$ cat src/rtl/tetris_pkg.sv
// Shared definitions for the Tetris command path: action codes, sequencer
// states and the default block parameters.
package tetris_pkg;

  // Action codes carried in the upper half of every command beat
  localparam int ACT_NOP    = 0;
  localparam int ACT_DOWN   = 1;
  localparam int ACT_LEFT   = 2;
  localparam int ACT_RIGHT  = 3;
  localparam int ACT_ROTATE = 4;
  localparam int ACT_SPAWN  = 5;

  typedef enum logic [2:0] {
    ST_IDLE,
    ST_SPAWN,
    ST_PLAY,
    ST_LOCK,
    ST_OVER
  } state_t;

  localparam int DEF_WIDTH          = 8;
  localparam int DEF_SHAPE_COUNT    = 7;
  localparam int DEF_GRAVITY_PERIOD = 16;
  localparam int DEF_CMD_DEPTH      = 4;

endpackage

$ cat src/rtl/cmd_fifo.sv
// Small synchronous FIFO buffering player actions. The head entry is visible
// on rdata whenever the FIFO is not empty; flush empties it in one cycle.
module cmd_fifo #(
  parameter int WIDTH = 8,
  parameter int DEPTH = 4
) (
  input  logic             clk,
  input  logic             rst,
  input  logic             flush,
  input  logic             push,
  input  logic [WIDTH-1:0] wdata,
  input  logic             pop,
  output logic [WIDTH-1:0] rdata,
  output logic             full,
  output logic             empty
);

  localparam int AW = $clog2(DEPTH);

  logic [WIDTH-1:0] mem [DEPTH];
  logic [AW:0]      wr_ptr;
  logic [AW:0]      rd_ptr;

  // Extra pointer bit distinguishes full from empty when the indices match
  assign empty = (wr_ptr == rd_ptr);
  assign full  = (wr_ptr[AW] != rd_ptr[AW]) && (wr_ptr[AW-1:0] == rd_ptr[AW-1:0]);
  assign rdata = mem[rd_ptr[AW-1:0]];

  // Pointer update; flush wins over a same-cycle push or pop
  always_ff @(posedge clk or posedge rst) begin
    if (rst) begin
      wr_ptr <= '0;
      rd_ptr <= '0;
    end else if (flush) begin
      wr_ptr <= '0;
      rd_ptr <= '0;
    end else begin
      if (push && !full)
        wr_ptr <= wr_ptr + 1'b1;
      if (pop && !empty)
        rd_ptr <= rd_ptr + 1'b1;
    end
  end

  // Storage write, data only so no reset
  always_ff @(posedge clk) begin
    if (push && !full && !flush)
      mem[wr_ptr[AW-1:0]] <= wdata;
  end

endmodule

$ cat src/rtl/command_sequencer.sv
// Game-command sequencer: merges buffered player moves, gravity DOWN steps and
// SPAWN beats into one {action, data} stream toward the game engine, and
// tracks the piece lifecycle through spawn, play, lock and game over.
module command_sequencer import tetris_pkg::*; #(
  parameter int WIDTH          = DEF_WIDTH,
  parameter int SHAPE_COUNT    = DEF_SHAPE_COUNT,
  parameter int GRAVITY_PERIOD = DEF_GRAVITY_PERIOD,
  parameter int CMD_DEPTH      = DEF_CMD_DEPTH
) (
  input  logic               clk,
  input  logic               rst,
  input  logic               start,
  input  logic [WIDTH-1:0]   player_cmd,
  input  logic               player_valid,
  output logic               player_ready,
  input  logic [WIDTH-1:0]   prng_data,
  output logic               prng_en,
  input  logic               is_touch,
  input  logic               is_lose,
  output logic [2*WIDTH-1:0] out_data,
  output logic               out_valid,
  input  logic               out_ready,
  output logic               game_over
);

  localparam int               GW        = $clog2(GRAVITY_PERIOD);
  localparam logic [GW-1:0]    GRAV_LAST = GW'(GRAVITY_PERIOD - 1);
  localparam logic [WIDTH-1:0] SHAPE_N   = WIDTH'(SHAPE_COUNT);
  localparam logic [WIDTH-1:0] MOVE_DATA = WIDTH'(1);

  function automatic logic [2*WIDTH-1:0] beat(input logic [WIDTH-1:0] act,
                                               input logic [WIDTH-1:0] d);
    return {act, d};
  endfunction

  function automatic logic [2*WIDTH-1:0] spawn_beat(input logic [WIDTH-1:0] r);
    return beat(WIDTH'(ACT_SPAWN), r % SHAPE_N);
  endfunction

  function automatic logic is_move(input logic [WIDTH-1:0] c);
    return (c == WIDTH'(ACT_DOWN))  || (c == WIDTH'(ACT_LEFT)) ||
           (c == WIDTH'(ACT_RIGHT)) || (c == WIDTH'(ACT_ROTATE));
  endfunction

  state_t             state;
  logic [GW-1:0]      grav_cnt;
  logic               pending_down;
  logic               touch_pending;

  logic [WIDTH-1:0]   fifo_head;
  logic               fifo_full;
  logic               fifo_empty;
  logic               fifo_push;
  logic               fifo_pop;
  logic               fifo_flush;

  logic               outstanding;
  logic               accept;
  logic               touch_lock;
  logic               slot;
  logic               issue_vld;
  logic [2*WIDTH-1:0] issue_data;

  assign player_ready = !fifo_full && (state != ST_OVER);
  assign fifo_push    = player_valid && player_ready;
  assign fifo_flush   = (state == ST_LOCK) || (state == ST_OVER);
  assign accept       = out_valid && out_ready;
  assign outstanding  = out_valid && !out_ready;

  cmd_fifo #(
    .WIDTH (WIDTH),
    .DEPTH (CMD_DEPTH)
  ) u_fifo (
    .clk   (clk),
    .rst   (rst),
    .flush (fifo_flush),
    .push  (fifo_push),
    .wdata (player_cmd),
    .pop   (fifo_pop),
    .rdata (fifo_head),
    .full  (fifo_full),
    .empty (fifo_empty)
  );

  // Next-beat selection: gravity first, then FIFO head; non-move codes are
  // popped without producing a beat. The output slot may also be refilled in
  // the cycle the SPAWN beat is accepted so play starts without a bubble.
  always_comb begin
    touch_lock = (is_touch || touch_pending) && !outstanding;
    slot       = 1'b0;
    if (state == ST_PLAY)
      slot = !is_lose && !touch_lock && !outstanding;
    else if (state == ST_SPAWN)
      slot = !is_lose && accept;
    fifo_pop   = slot && !pending_down && !fifo_empty;
    issue_vld  = slot && (pending_down || (!fifo_empty && is_move(fifo_head)));
    issue_data = pending_down ? beat(WIDTH'(ACT_DOWN), MOVE_DATA)
                              : beat(fifo_head, MOVE_DATA);
  end

  // Sequencer FSM with registered outputs and gravity timer
  always_ff @(posedge clk or posedge rst) begin
    if (rst) begin
      state         <= ST_IDLE;
      out_valid     <= 1'b0;
      out_data      <= '0;
      prng_en       <= 1'b0;
      game_over     <= 1'b0;
      grav_cnt      <= '0;
      pending_down  <= 1'b0;
      touch_pending <= 1'b0;
    end else begin
      prng_en <= 1'b0;
      case (state)
        ST_IDLE: begin
          if (start) begin
            state     <= ST_SPAWN;
            out_valid <= 1'b1;
            out_data  <= spawn_beat(prng_data);
          end
        end
        ST_SPAWN: begin
          if (is_lose) begin
            state     <= ST_OVER;
            out_valid <= 1'b0;
            game_over <= 1'b1;
          end else if (accept) begin
            state     <= ST_PLAY;
            prng_en   <= 1'b1;
            grav_cnt  <= '0;
            out_valid <= issue_vld;
            if (issue_vld)
              out_data <= issue_data;
          end
        end
        ST_PLAY: begin
          grav_cnt <= (grav_cnt == GRAV_LAST) ? '0 : grav_cnt + 1'b1;
          if (is_lose) begin
            state     <= ST_OVER;
            out_valid <= 1'b0;
            game_over <= 1'b1;
          end else if (touch_lock) begin
            state     <= ST_LOCK;
            out_valid <= 1'b0;
          end else if (is_touch) begin
            touch_pending <= 1'b1;
          end else if (!outstanding) begin
            out_valid <= issue_vld;
            if (issue_vld)
              out_data <= issue_data;
            if (pending_down)
              pending_down <= 1'b0;
          end
          // A new gravity request overrides a same-cycle consume
          if (grav_cnt == GRAV_LAST)
            pending_down <= 1'b1;
        end
        ST_LOCK: begin
          pending_down  <= 1'b0;
          touch_pending <= 1'b0;
          state         <= ST_SPAWN;
          out_valid     <= 1'b1;
          out_data      <= spawn_beat(prng_data);
        end
        ST_OVER: begin
          pending_down  <= 1'b0;
          touch_pending <= 1'b0;
          if (start) begin
            state     <= ST_SPAWN;
            game_over <= 1'b0;
            out_valid <= 1'b1;
            out_data  <= spawn_beat(prng_data);
          end
        end
        default: state <= ST_IDLE;
      endcase
    end
  end

endmodule

$ cat config.mk
export PLATFORM = ihp-sg13g2
export DESIGN_NAME = command_sequencer
export DESIGN_NICKNAME = d
export VERILOG_FILES = /design/src/rtl/tetris_pkg.sv /design/src/rtl/cmd_fifo.sv /design/src/rtl/command_sequencer.sv
export SDC_FILE = /design/constraint.sdc
export NUM_CORES = 1
export LEC_CHECK = 0
export BUFFER_PORTS_ARGS = -buffer_cell sg13g2_buf_2
export CAP_MARGIN = 10
export CORE_AREA = 25 25 150 153
export DETAILED_ROUTE_END_ITERATION = 8
export DIE_AREA = 0 0 175 178
export SLEW_MARGIN = 30
export SYNTH_ARGS = -nofsm -noshare
export SYNTH_HDL_FRONTEND = slang
export SYNTH_SLANG_ARGS = --single-unit
$ cat constraint.sdc
create_clock -name clk -period 2.14 [get_ports clk]
set_input_delay 0.107 -clock clk [delete_from_list [all_inputs] [get_ports clk]]
set_output_delay 0.107 -clock clk [all_outputs]
set_load 0.01 [all_outputs]
-- Word-level counts from Yosys, hierarchy flattened
Memories as Yosys holds them, arrays and structs flattened.
Cells that the tools add are included.
- bits in latches: 0
- memory bits (writable): 32
- bits in read-only memories: 0
- output and inout port bits: 20
- register bits after elaboration: 34
- logic and storage cells: 145
- memories kept: 1
- bits of input ports: 23
- memories (name ; words ; width ; rd ports ; clocked after memory_dff ; write ports ; line ; RTL):
    u_fifo.mem ; 4 ; 8 ; 1 ; 0 ; 1 ; cmd_fifo.sv:20 ; logic [WIDTH-1:0] mem [DEPTH];
- reductions and logical operators: 47
- equal/unequal tests: 31
- shifts and indexed selects: 0
- bitwise logic cells: 0
- magnitude comparators: 0
- add/sub/neg operators: 3
- mux-type cells: 52
- div/mod/pow operators: 1
- multiply operators: 0
- operator list (kind ; count):
    2-to-1 mux 16 bit ; 9
    one-hot mux 16 bit (4 select lines) ; 1
    2-to-1 mux 3 bit ; 9
    2-to-1 mux 1 bit ; 24
    == test 8 x 2 -> 1 bit (second input constant) ; 2
    logical AND 1 bit ; 16
    != test 2 bit (second input constant) ; 8
    2-to-1 mux 4 bit ; 3
    != test 3 x 2 -> 1 bit (second input constant) ; 4
    one-hot mux 3 bit (4 select lines) ; 1
    AND reduction 5 bit ; 2
    nonzero test 2 bit ; 5
    != test 3 bit (second input constant) ; 3
    AND reduction 3 bit ; 3
    == test 8 x 1 -> 1 bit (second input constant) ; 1
    == test 8 x 3 -> 1 bit (second input constant) ; 1
    logical NOT 1 bit ; 8
    modulo 8 x 3 -> 8 bit (second input constant) ; 1
    != test 4 bit (second input constant) ; 2
    one-hot mux 4 bit (2 select lines) ; 1
    AND reduction 8 bit ; 1
    adder 3 x 1 -> 3 bit (second input constant) ; 2
    == test 3 x 2 -> 1 bit (second input constant) ; 2
    logical OR 1 bit ; 6
    other kinds (14) ; 19

-- Longest topological paths before layout
Gate-level depths: netlist of run 1.
- depth in word-level cells: 15
- depth in mapped cells: 9
- mapped depth without buffers: 7

-- Cells and area by module
From an unflattened synthesis of run 1, not the netlist that was laid out.
- cells, all modules: 357
- area, all modules: 6451.6 um2
- by module, submodules not included (module ; times used ; cells an instance ; area each (um2) ; seq. area each (um2)):
    cmd_fifo ; 1 ; 130 ; 3353.0 ; 1861.6
    command_sequencer ; 1 ; 227 ; 3098.6 ; 1126.7

-- Least setup slack after synthesis of run 1
OpenSTA, ideal clock, no wires.
- kind: flip-flop to flip-flop
- start point: register u_fifo.rd_ptr[1]
- end point: memory u_fifo.mem[0][3]
- arrival time: 1.191 ns
- data required time: 2.018 ns
- cell stages (with the launch flop): 10
- library setup time: 0.122 ns
- buffers on the path: 2
- setup slack: 0.828 ns
- period minus slack after synthesis: 1.312 ns
- path through: dfrbpq_1 buf_8 xor2_1 nor2_1 a22oi_1 nand2_1 nor3_2 and2_1 buf_2 mux2_1
- longest elaborated chain between the ends: 9
- RTL lines (item ; line ; RTL):
    from (decl) ; cmd_fifo.sv:22 ; logic [AW:0] rd_ptr;
    from (signal assigned) ; cmd_fifo.sv:41 ; rd_ptr <= rd_ptr + 1'b1;
    == test 2 bit ; cmd_fifo.sv:26 ; assign full = (wr_ptr[AW] != rd_ptr[AW]) && (wr_ptr[AW-1:0] == rd_ptr[AW-1:0]);
    logical AND 1 bit ; cmd_fifo.sv:26 ;
    logical NOT 1 bit ; command_sequencer.sv:64 ; assign player_ready = !fifo_full && (state != ST_OVER);
    logical AND 1 bit ; command_sequencer.sv:64 ;
    named net player_ready ; command_sequencer.sv:15 ; output logic player_ready,
    logical AND 1 bit ; command_sequencer.sv:65 ; assign fifo_push = player_valid && player_ready;
    logical AND 1 bit (2 in series) ; cmd_fifo.sv:47 ; if (push && !full && !flush)
    2-to-1 mux 1 bit ; cmd_fifo.sv:47 ;
    2-to-1 mux 1 bit (implied by the code) ; cmd_fifo.sv:48 ; mem[wr_ptr[AW-1:0]] <= wdata;
    to (decl) ; cmd_fifo.sv:20 ;
The timed path passes the listed nets, and every way through them passes these cells.

-- Final worst setup path of run 1
- start point: register state[0]
- end point: register out_data[10]
- longest elaborated chain between the ends: 10
- elaborated cells on any way between the ends: 26
- those cells by class: eq/ne: 11; mux: 10; reduce/logical: 5
- RTL lines (item ; line ; RTL):
    from (decl) ; command_sequencer.sv:45 ; state_t state;
    from (signal assigned) ; command_sequencer.sv:104 ; state <= ST_IDLE;
    from (signal assigned) ; command_sequencer.sv:117 ; state <= ST_SPAWN;
    from (signal assigned) ; command_sequencer.sv:124 ; state <= ST_OVER;
    == test 3 x 1 -> 1 bit ; command_sequencer.sv:93, command_sequencer.sv:114 ;
    2-to-1 mux 1 bit ; command_sequencer.sv:93 ; else if (state == ST_SPAWN)
    2-to-1 mux 1 bit ; command_sequencer.sv:91 ; if (state == ST_PLAY)
    logical AND 1 bit ; command_sequencer.sv:96 ; issue_vld = slot && (pending_down || (!fifo_empty && is_move(fifo_head)));
    2-to-1 mux 16 bit (5 in series) ; -- ;
    one-hot mux 16 bit (4 select lines) ; command_sequencer.sv:114 ; case (state)
    to (signal assigned) ; command_sequencer.sv:119 ; out_data <= spawn_beat(prng_data);
    to (signal assigned) ; command_sequencer.sv:133 ; out_data <= issue_data;
    to (signal assigned) ; command_sequencer.sv:150 ; out_data <= issue_data;
    to (decl) ; command_sequencer.sv:20 ; output logic [2*WIDTH-1:0] out_data,
Several ways; a longest one is shown, not always the timed one. The select of a mux whose other input is x is not followed.
A chain may end at the register's enable or synchronous reset.

==> results.tsv, run 1 <==
stage	metric	value	unit
route	drt-total-wl	10.2	mm
power	pwr-share-clk	0.196	
timing	rsz0062_at_grt	no	
power	swShare	0.239	
floorplan	die_h	178	um
final_layout	antenna_cells	0	
route	drt_iter0_drc	174	
min_path	hold_end	state[0]	
placed_design	place_congestion	0.515	
power	ir_drop	0.0185	V
grt	grt_start_max_net_pins	17	
worst_setup_path	arrival	1.93	ns
clock_tree	cts_tree	built	
yosys	synth_cells	338	
min_path	hold_path_depth	3	
power	p_int	3.39	mW
route	routed_via_density	5.81	
yosys	yosysTopAreaCell	dfrbpq_1	
clock_tree	clk_path_buf_depth	2	
yosys	ys_dominant_reg_cell	dfrbpq_1	
power	power.switching	1.07	mW
job	maxCapViolations	0	
power	power_frac_comb	0.263	
final_layout	fin_nets	458	
yosys	yosysWarnings	1	
clock_tree	cts_resized	0	
power	power.density	630	nW/um^2
timing	final-hold-violation-count	0	
route	drcViolationCount	0	
placed_design	dp_hpwl	7.96	mm
yosys	synth_cell_types	38	
yosys	avgSynthCellArea	18.0	um^2
floorplan	core_area	15500	um^2
power	p_seq_frac	0.541	
route	vias	2533	
yosys	synth_area	6090	um^2
final_layout	synthToLayoutAreaGrowth	16.2	%
route	wl_per_cell	23.5	um
floorplan	dieArea	31200	um^2
grt	grt_overflow	0	
route	ant_nets	0	
worst_setup_path	path_delay_family	simple AND/OR/NAND/NOR gates	
final_layout	drive_gt1_frac	0.142	
worst_setup_path	worst-path-stages	10	
final_layout	final_common_cell	dfrbpq_1	
yosys	yosysSeqAreaShare	0.491	
clock_tree	cts-root-buf	buf_4	
worst_setup_path	r2r_start	state[0]	
grt	grt_use_total	0.0461	
placed_design	portBuffers	37	
timing	setup_tns	0	ns
final_layout	layout_common_cells	dfrbpq_1 (61), buf_2 (37), nor2_1 (34), mux2_1 (34), tiehi (32)	
worst_setup_path	r2r_slack	0.41	ns
power	p_leak	563	nW
final_layout	fin_util	0.456	
grt	grt_pass1_wl	16.5	mm
worst_setup_path	path_cells	buf_1 -> nor2b_2 -> nand4_1 -> a21oi_2 -> nand3_1 -> a22oi_1 -> buf_1 -> buf_1 -> nor2_1 -> a21oi_2	
floorplan	tapCellCount	0	
worst_setup_path	critical_path_required	2.34	ns
timing	max_freq	579	MHz
timing	maxSlewViolCount	0	
route	first_pass_iters	4	
run_status	run_status	finished with violations	
worst_setup_path	worstSetupEndpointType	flop	
run_status	failed_checks	fanout limit	
clock_tree	clock-sinks	61	
worst_setup_path	r2r-end	out_data[10]	
worst_setup_path	path_buf_inv	3	
floorplan	start_util	0.393	
timing	layout_min_cycle_time	1.73	ns
timing	max_slew_margin	0.879	
yosys	synth_area_leaders	dfrbpq_1 (49%), mux2_1 (10%), nor2_1 (4.1%)	
yosys	ys_seq_elements	61	
floorplan	row_count	33	
worst_setup_path	startpoint_type	flop	
timing	fin_skew	0.00590	ns
clock_tree	cts.reportedPaths.clkPinSlew	0.03	ns
worst_setup_path	crit_top_cell	buf_1	
clock_tree	htree_levels	4	
worst_setup_path	r2r_cells	10	
timing	worst_slew_pin_slew	0.304	ns
worst_setup_path	critical_path_class	reg2reg	
min_path	hp-start	start	
timing	setup_violations	0	
clock_tree	clock_latency	0.32	ns
yosys	yosysTopAreaCellShare	0.491	
clock_tree	cts_buffers	17	
grt	grt_pass1_vias	2750	
timing	finalCritPeriodShare	0.807	
worst_setup_path	cpPeakStageDelay	0.30	ns
clock_tree	postCtsSetupBuffers	0	
worst_setup_path	crit_slowest_cell	nand4_1	
grt	antenna_found_initial	0	
floorplan	io_pins	43	
worst_setup_path	cp_max_fo	8	
timing	drv_fanout	1	
min_path	worstHoldPathType	in2reg	
floorplan	die_w	175	um
worst max path at each step:
stage	from	end	slack [ns]
floorplan	u_fifo.rd_ptr[1]	u_fifo.mem[0][3]	0.83
global placement	state[0]	out_data[10]	0.48
detailed placement	state[0]	out_data[10]	0.43
CTS	state[0]	out_data[10]	0.41
global route	state[0]	out_data[10]	0.23
finish	state[0]	out_data[10]	0.41
through the flow:
step	std cells	hold WS [ns]	setup slack [ns]	power, mW	cell area, um^2
after floorplan	373	0.206	0.828	3.38	6340
after global placement	407	0.266	0.478	3.58	6520
after detailed placement	407	0.267	0.432	3.60	6520
after CTS	434	0.00123	0.412	4.49	7050
after global routing	436	0.0198	0.232	4.70	7080
final	436	0.00608	0.413	4.46	7080
kinds of logic (layout without fill, tap and decap cells):
| kind of cell | Yosys count | in the layout | share of synthesized area |
|---|---|---|---|
| compound gates | 51 | 51 | 0.0878 |
| simple gates | 136 | 136 | 0.199 |
| buf+inv | 34 | 97 | 0.0584 |
| flops | 61 | 61 | 0.491 |
| other cells | 2 | 37 | 0.00238 |
| mux | 38 | 38 | 0.123 |
| xor+xnor | 16 | 16 | 0.0381 |
final cells by class:
class	instances	area [um^2]
clock inverters	3	16.3
inverters	15	81.6
fillers	931	8430
flip-flops and latches	61	2990
clock buffers	17	392
tie cells	37	269
multi-input cells	241	2730
repair buffers	62	599
Yosys cell counts (2+ instances only):
cell,number
a21o_1,3
nor2_1,34
nand3_1,15
xor2_1,8
inv_1,15
or2_1,2
a221oi_1,6
nand2_1,19
and2_1,7
buf_8,5
and3_1,2
mux4_1,3
a21oi_2,3
o21ai_1,21
or3_1,3
nor4_1,7
buf_2,5
nand2b_1,11
buf_1,7
a21oi_1,11
mux2_1,34
dfrbpq_1,61
a22oi_1,7
nand4_1,11
xnor2_1,8
nor3_1,6
nor2b_1,13
timing repair:
item / in CTS / in global routing
hold buffers: 7 / 2
hold endpoints to repair: 14 / 3
endpoints found under the setup margin: 0 / 0
per-layer routing:
layer   wire [um]  vias to the layer above  GRT usage
Metal3       4760                       11     0.0771
Metal1          -                     1388          -
Metal5          0                        -          0
Metal2       5430                     1134      0.111
Metal4         37                        0          0
state kept, by name, summed over array words and instances, names as in the netlist:
signal,count
out_data,11
u_fifo.mem,32
u_fifo.wr_ptr,3
touch_pending,1
u_fifo.rd_ptr,3
state,3
grav_cnt,4
pending_down,1
out_valid,1
game_over,1
prng_en,1
power groups by stage:
stage	registers, mW	clock network, mW	logic [mW]
5_1_grt	2.45	0.940	1.31
6_report	2.41	0.876	1.17
4_1_cts	2.42	0.892	1.18
2_1_floorplan	2.37	0	1.01
3_3_place_gp	2.43	0	1.15
3_5_place_dp	2.43	0	1.16
worst min-delay path, cell delays in order:
cell     delay [ns]
buf_2          0.07
nand2_1        0.07
o21ai_1        0.05
(Power assumes the default switching activity.)
==> run 2, diff against run 1 <==
clock period = 1.7 ns   (was 2.14 ns; I/O delays follow)
==> results.tsv, run 2 (synthesis gave the netlist of run 1 again) <==
stage	metric	value	unit	change
job	maxCapViolations	0		unchanged
worst_setup_path	cp_max_fo	8		unchanged
route	first_pass_iters	4		unchanged
route	ant_nets	0		unchanged
route	drt_iter0_drc	120		was 174
final_layout	synthToLayoutAreaGrowth	17.8	%	was 16.2%
timing	whs	0.0483	ns	was 0.00608 ns
timing	max_freq	643	MHz	was 579 MHz
clock_tree	cts_buffers	17		unchanged
worst_setup_path	startpoint_type	flop		unchanged
worst_setup_path	worstSetupEndpointType	flop		unchanged
power	power.density	790	nW/um^2	was 630 nW/um^2
final_layout	layout_common_cells	dfrbpq_1 (61), buf_2 (39), nor2_1 (34), mux2_1 (34), tiehi (32)		was dfrbpq_1 (61), buf_2 (37), nor2_1 (34), mux2_1 (34), tiehi (32)
final_layout	final_common_cell	dfrbpq_1		unchanged
timing	layout_min_cycle_time	1.55	ns	was 1.73 ns
route	wl_per_cell	23.9	um	was 23.5 um
route	drcViolationCount	0		unchanged
timing	maxSlewViolCount	0		unchanged
floorplan	dieArea	31200	um^2	unchanged
clock_tree	cts-root-buf	buf_4		unchanged
worst_setup_path	arrival	1.76	ns	was 1.93 ns
route	metal3_length	4.87	mm	was 4.76 mm
worst_setup_path	r2r_slack	0.15	ns	was 0.41 ns
min_path	worstHoldPathType	in2reg		unchanged
final_layout	antenna_cells	0		unchanged
placed_design	dp_cells	412		was 407
timing	drv_fanout	1		unchanged
grt	grt_overflow	0		unchanged
timing	setup_tns	0	ns	unchanged
floorplan	io_pins	43		unchanged
clock_tree	htree_levels	4		unchanged
final_layout	fin_cells	445		was 436
timing	finalCritPeriodShare	0.914		was 0.807
worst_setup_path	critical_path_class	reg2reg		unchanged
timing	setup_violations	0		unchanged
final_layout	fin_nets	467		was 458
run_status	failed_checks	fanout limit		unchanged
route	routed_via_density	5.97		was 5.81
grt	grt_pass1_wl	17.4	mm	was 16.5 mm
worst_setup_path	critical_path_required	1.91	ns	was 2.34 ns
floorplan	row_count	33		unchanged
timing	rsz0062_at_grt	no		unchanged
floorplan	die_w	175	um	unchanged
floorplan	core_area	15500	um^2	unchanged
route	vias	2655		was 2533
placed_design	portBuffers	37		unchanged
timing	final-hold-violation-count	0		unchanged
run_status	run_status	finished with violations		unchanged
route	dr_wl_metal4	164	um	was 37 um
timing	max_slew_margin	0.891		was 0.879
floorplan	start_util	0.393		unchanged
final_layout	drive_gt1_frac	0.144		was 0.142
floorplan	die_h	178	um	unchanged
placed_design	dp_hpwl	8.24	mm	was 7.96 mm
clock_tree	cts_resized	0		unchanged
route	wl_metal2	5.61	mm	was 5.43 mm
clock_tree	cts.reportedPaths.clkPinSlew	0.03	ns	about the same
timing	fin_skew	0.00865	ns	was 0.00590 ns
placed_design	place_ws	0.102	ns	was 0.432 ns
route	drt-total-wl	10.6	mm	was 10.2 mm
clock_tree	clock_latency	0.33	ns	was 0.32 ns
power	ir_drop	0.00899	V	was 0.0185 V
clock_tree	clk_path_buf_depth	2		unchanged
grt	grt_pass1_vias	2832		was 2750
grt	antenna_found_initial	0		unchanged
grt	grt_start_max_net_pins	17		unchanged
timing	worst_slack	0.145	ns	was 0.413 ns
power	p_leak	563	nW	about the same
timing	worst_slew_pin_slew	0.274	ns	was 0.304 ns
clock_tree	clock-sinks	61		unchanged
grt	grt_use_total	0.0485		was 0.0461
floorplan	tapCellCount	0		unchanged
placed_design	place_congestion	0.519		was 0.515
clock_tree	cts_tree	built		unchanged
final_layout	largest_reg_flops	32		unchanged
[run 2: cell count changes in the layout (fill, tap and decap cells not counted), sizes merged]
cell / delta
buf: +6
dlygate4sd3: +3
[run 2: through the flow]
stage | instance area (um^2) | power (mW) | utilization
5_1_grt | 7170 | 5.99 | 0.463
6_report | 7170 | 5.67 | 0.463
3_3_place_gp | 6560 | 4.53 | 0.423
2_1_floorplan | 6340 | 4.26 | -
4_1_cts | 7170 | 5.70 | 0.462
3_5_place_dp | 6560 | 4.56 | 0.423
[run 2: final timing paths]
check	from	to	cells after the start
max	u_fifo.rd_ptr[0]	u_fifo.mem[0][0]	7
min	player_valid	u_fifo.wr_ptr[1]	4
max reg2reg	u_fifo.rd_ptr[0]	u_fifo.mem[0][0]	7
min reg2reg	out_data[12]	out_data[12]	1
max in group asynchronous	rst	grav_cnt[1]	4
min in group asynchronous	rst	out_valid	2
[run 2: critical path, stage by stage, from the launching register on]
cell and delay (ns):
dfrbpq_1 0.30, xor2_1 0.17, nor2_1 0.06, a22oi_1 0.15, nand2_1 0.13, nor3_2 0.11, and2_1 0.29, mux2_1 0.22
[run 2: final cells by class]
class                      count  area (um^2)
tie                           37          269
multi-input combinational    241         2730
timing repair buffer          71          695
clock buffer                  17          392
fill                         912         8330
clock inverter                 3         16.3
sequential                    61         2990
inverter                      15         81.6
[run 2: layer usage]
| layer | up-vias | global-route usage | share of wire |
|---|---|---|---|
| Metal1 | 1410 | - | - |
| Metal2 | 1199 | 0.120 | 0.53 |
| Metal3 | 46 | 0.0792 | 0.46 |
| Metal4 | 0 | 0 | 0.015 |
| Metal5 | - | 0 | 0 |
[run 2: where the power goes]
part	internal, mW	switching, mW
Clock	0.712	0.389
Combinational	0.799	0.709
Sequential	2.78	0.274
Total	4.29	1.37
[run 2: what timing repair did]
item | in CTS | in global routing
setup endpoints to repair | 0 | 5
hold endpoints to repair | 35 | 0
setup buffers | 0 | 1
hold buffers | 12 | 0
==> run 3, diff against run 2 <==
GPL_TIMING_DRIVEN = 0   (was default)
==> results.tsv, run 3 (synthesis gave the netlist of run 1 again) <==
stage	metric	value	unit	change
final_layout	final_common_cell	dfrbpq_1		unchanged
run_status	failed_checks	fanout limit		unchanged
floorplan	tapCellCount	0		unchanged
min_path	hold_path_depth	4		unchanged
worst_setup_path	cpPeakStageDelay	0.21	ns	was 0.30 ns
grt	grt_pass1_wl	18.0	mm	was 17.4 mm
timing	final-hold-violation-count	0		unchanged
floorplan	die_h	178	um	unchanged
timing	rsz0062_at_grt	no		unchanged
worst_setup_path	worstSetupEndpointType	flop		unchanged
floorplan	start_util	0.393		unchanged
placed_design	place_ws	-0.171	ns	was 0.102 ns
placed_design	place_congestion	0.513		was 0.519
placed_design	portBuffers	34		was 37
worst_setup_path	startpoint_type	flop		unchanged
final_layout	largest_reg_flops	32		unchanged
worst_setup_path	worst-path-stages	12		was 7
final_layout	fin_util	0.479		was 0.463
timing	maxSlewViolCount	0		unchanged
power	power.density	789	nW/um^2	was 790 nW/um^2
route	drt_iter0_drc	221		was 120
worst_setup_path	cp_max_fo	8		unchanged
clock_tree	clk_path_buf_depth	2		unchanged
placed_design	dp_cells	421		was 412
timing	worst_slew_pin_slew	0.240	ns	was 0.274 ns
floorplan	io_pins	43		unchanged
clock_tree	cts_buffers	17		unchanged
power	total_power	5.86	mW	was 5.67 mW
final_layout	fillers	905		was 912
grt	grt_overflow	0		unchanged
timing	worst_slack	0.112	ns	was 0.145 ns
power	ir_drop	0.0155	V	was 0.00899 V
route	vias	2667		was 2655
grt	grt_use_total	0.0511		was 0.0485
clock_tree	clock-sinks	61		unchanged
timing	max_freq	630	MHz	was 643 MHz
worst_setup_path	arrival	1.80	ns	was 1.76 ns
floorplan	row_count	33		unchanged
final_layout	synthToLayoutAreaGrowth	21.9	%	was 17.8%
timing	drv_fanout	1		unchanged
route	drt-total-wl	11.1	mm	was 10.6 mm
floorplan	die_w	175	um	unchanged
clock_tree	cts-root-buf	buf_4		unchanged
clock_tree	cts.reportedPaths.clkPinSlew	0.03	ns	about the same
worst_setup_path	critical_path_required	1.91	ns	about the same
final_layout	fin_cells	460		was 445
power	p_leak	551	nW	was 563 nW
timing	setup_violations	0		unchanged
worst_setup_path	path_delay_family	buffers and inverters		was simple AND/OR/NAND/NOR gates
clock_tree	clock_latency	0.33	ns	about the same
route	metal3_length	4.93	mm	was 4.87 mm
floorplan	dieArea	31200	um^2	unchanged
timing	finalCritPeriodShare	0.934		was 0.914
timing	max_slew_margin	0.904		was 0.891
final_layout	fin_nets	482		was 467
grt	grt_start_max_net_pins	17		unchanged
route	wl_metal2	6.05	mm	was 5.61 mm
clock_tree	cts_tree	built		unchanged
placed_design	place_area	6760	um^2	was 6560 um^2
placed_design	dp_hpwl	8.37	mm	was 8.24 mm
run_status	run_status	finished with violations		unchanged
route	wl_per_cell	24.1	um	was 23.9 um
worst_setup_path	r2r_cells	12		was 7
worst_setup_path	path_cells	buf_16 -> buf_2 -> nor2_2 -> nand4_1 -> buf_1 -> nand2_1 -> a21oi_1 -> a22oi_1 -> buf_8 -> buf_2 -> nor2_1 -> a21oi_2		was xor2_1 -> nor2_1 -> a22oi_1 -> nand2_1 -> nor3_2 -> and2_1 -> mux2_1
worst_setup_path	crit_slowest_cell	nand4_1		was dfrbpq_1
clock_tree	htree_levels	4		unchanged
grt	antenna_found_initial	0		unchanged
timing	fin_skew	0.00474	ns	was 0.00865 ns
grt	grt_pass1_vias	2803		was 2832
worst_setup_path	crit_top_cell	buf_2		
final_layout	drive_gt1_frac	0.170		was 0.144
job	maxCapViolations	0		unchanged
route	drcViolationCount	0		unchanged
route	first_pass_iters	4		unchanged
worst_setup_path	critical_path_class	reg2reg		unchanged
min_path	worstHoldPathType	in2reg		unchanged
worst_setup_path	path_buf_inv	5		was 0
timing	layout_min_cycle_time	1.59	ns	was 1.55 ns
route	dr_wl_metal4	111	um	was 164 um
final_layout	final_area	7430	um^2	was 7170 um^2
final_layout	layout_common_cells	dfrbpq_1 (61), buf_2 (44), nor2_1 (34), mux2_1 (34), tiehi (32)		was dfrbpq_1 (61), buf_2 (39), nor2_1 (34), mux2_1 (34), tiehi (32)
final_layout	antenna_cells	0		unchanged
route	routed_via_density	5.80		was 5.97
route	ant_nets	0		unchanged
floorplan	core_area	15500	um^2	unchanged
-- run 3: cell type report --
class / count / area, um^2 / share of cell area
clock inverter: 3 / 16.3 / 0.00220
sequential: 61 / 2990 / 0.402
buffer: 19 / 274 / 0.0369
clock buffer: 17 / 392 / 0.0528
tie: 37 / 269 / 0.0362
timing repair buffer: 67 / 666 / 0.0897
inverter: 15 / 81.6 / 0.0110
multi-input combinational: 241 / 2740 / 0.369
-- run 3: metal layers --
| layer | share of wire | vias up | track usage |
|---|---|---|---|
| Metal5 | 0 | - | 0 |
| Metal4 | 0.010 | 0 | 0 |
| Metal3 | 0.44 | 28 | 0.0781 |
| Metal2 | 0.55 | 1204 | 0.133 |
| Metal1 | - | 1435 | - |
-- run 3: final timing paths --
check | start | end | slack [ns]
hold reg to reg | out_data[13] | out_data[13] | 0.27
hold / removal | player_valid | u_fifo.wr_ptr[0] | 0.04
setup / recovery | state[2] | out_data[10] | 0.11
max in group asynchronous | rst | out_data[14] | 1.18
setup reg to reg | state[2] | out_data[10] | 0.11
min in group asynchronous | rst | out_data[1] | 0.23
-- run 3: worst register-to-register path: cells and delay by family, from the launching register on --
kind | cells | stage delay, ns
buffers and inverters | 5 | 0.56
and+or+nand+nor | 4 | 0.42
DFF | 1 | 0.20
AOI/OAI and AO/OA | 3 | 0.28
-- run 3: metrics by stage --
| step | setup TNS (ns) | hold WS (ns) |
|---|---|---|
| 3_5_place_dp | -0.985 | 0.268 |
| 5_1_grt | 0 | 0.0379 |
| 4_1_cts | 0 | 0.0422 |
| 6_report | 0 | 0.0369 |
| 2_1_floorplan | 0 | 0.184 |
| 3_3_place_gp | 0 | 0.265 |
-- run 3: what timing repair did --
item / 4_1_cts / 5_1_grt
endpoints found under the hold margin: 35 / 0
pin swaps: 2 / 5
hold buffers: 12 / 0
resized for setup: 1 / 5
setup endpoints to repair: 16 / 36
setup buffers: 3 / 4
-- run 3: report_power, final --
part	switching, mW	internal (mW)
combinational	0.785	0.932
sequential	0.239	2.78
clock	0.406	0.713
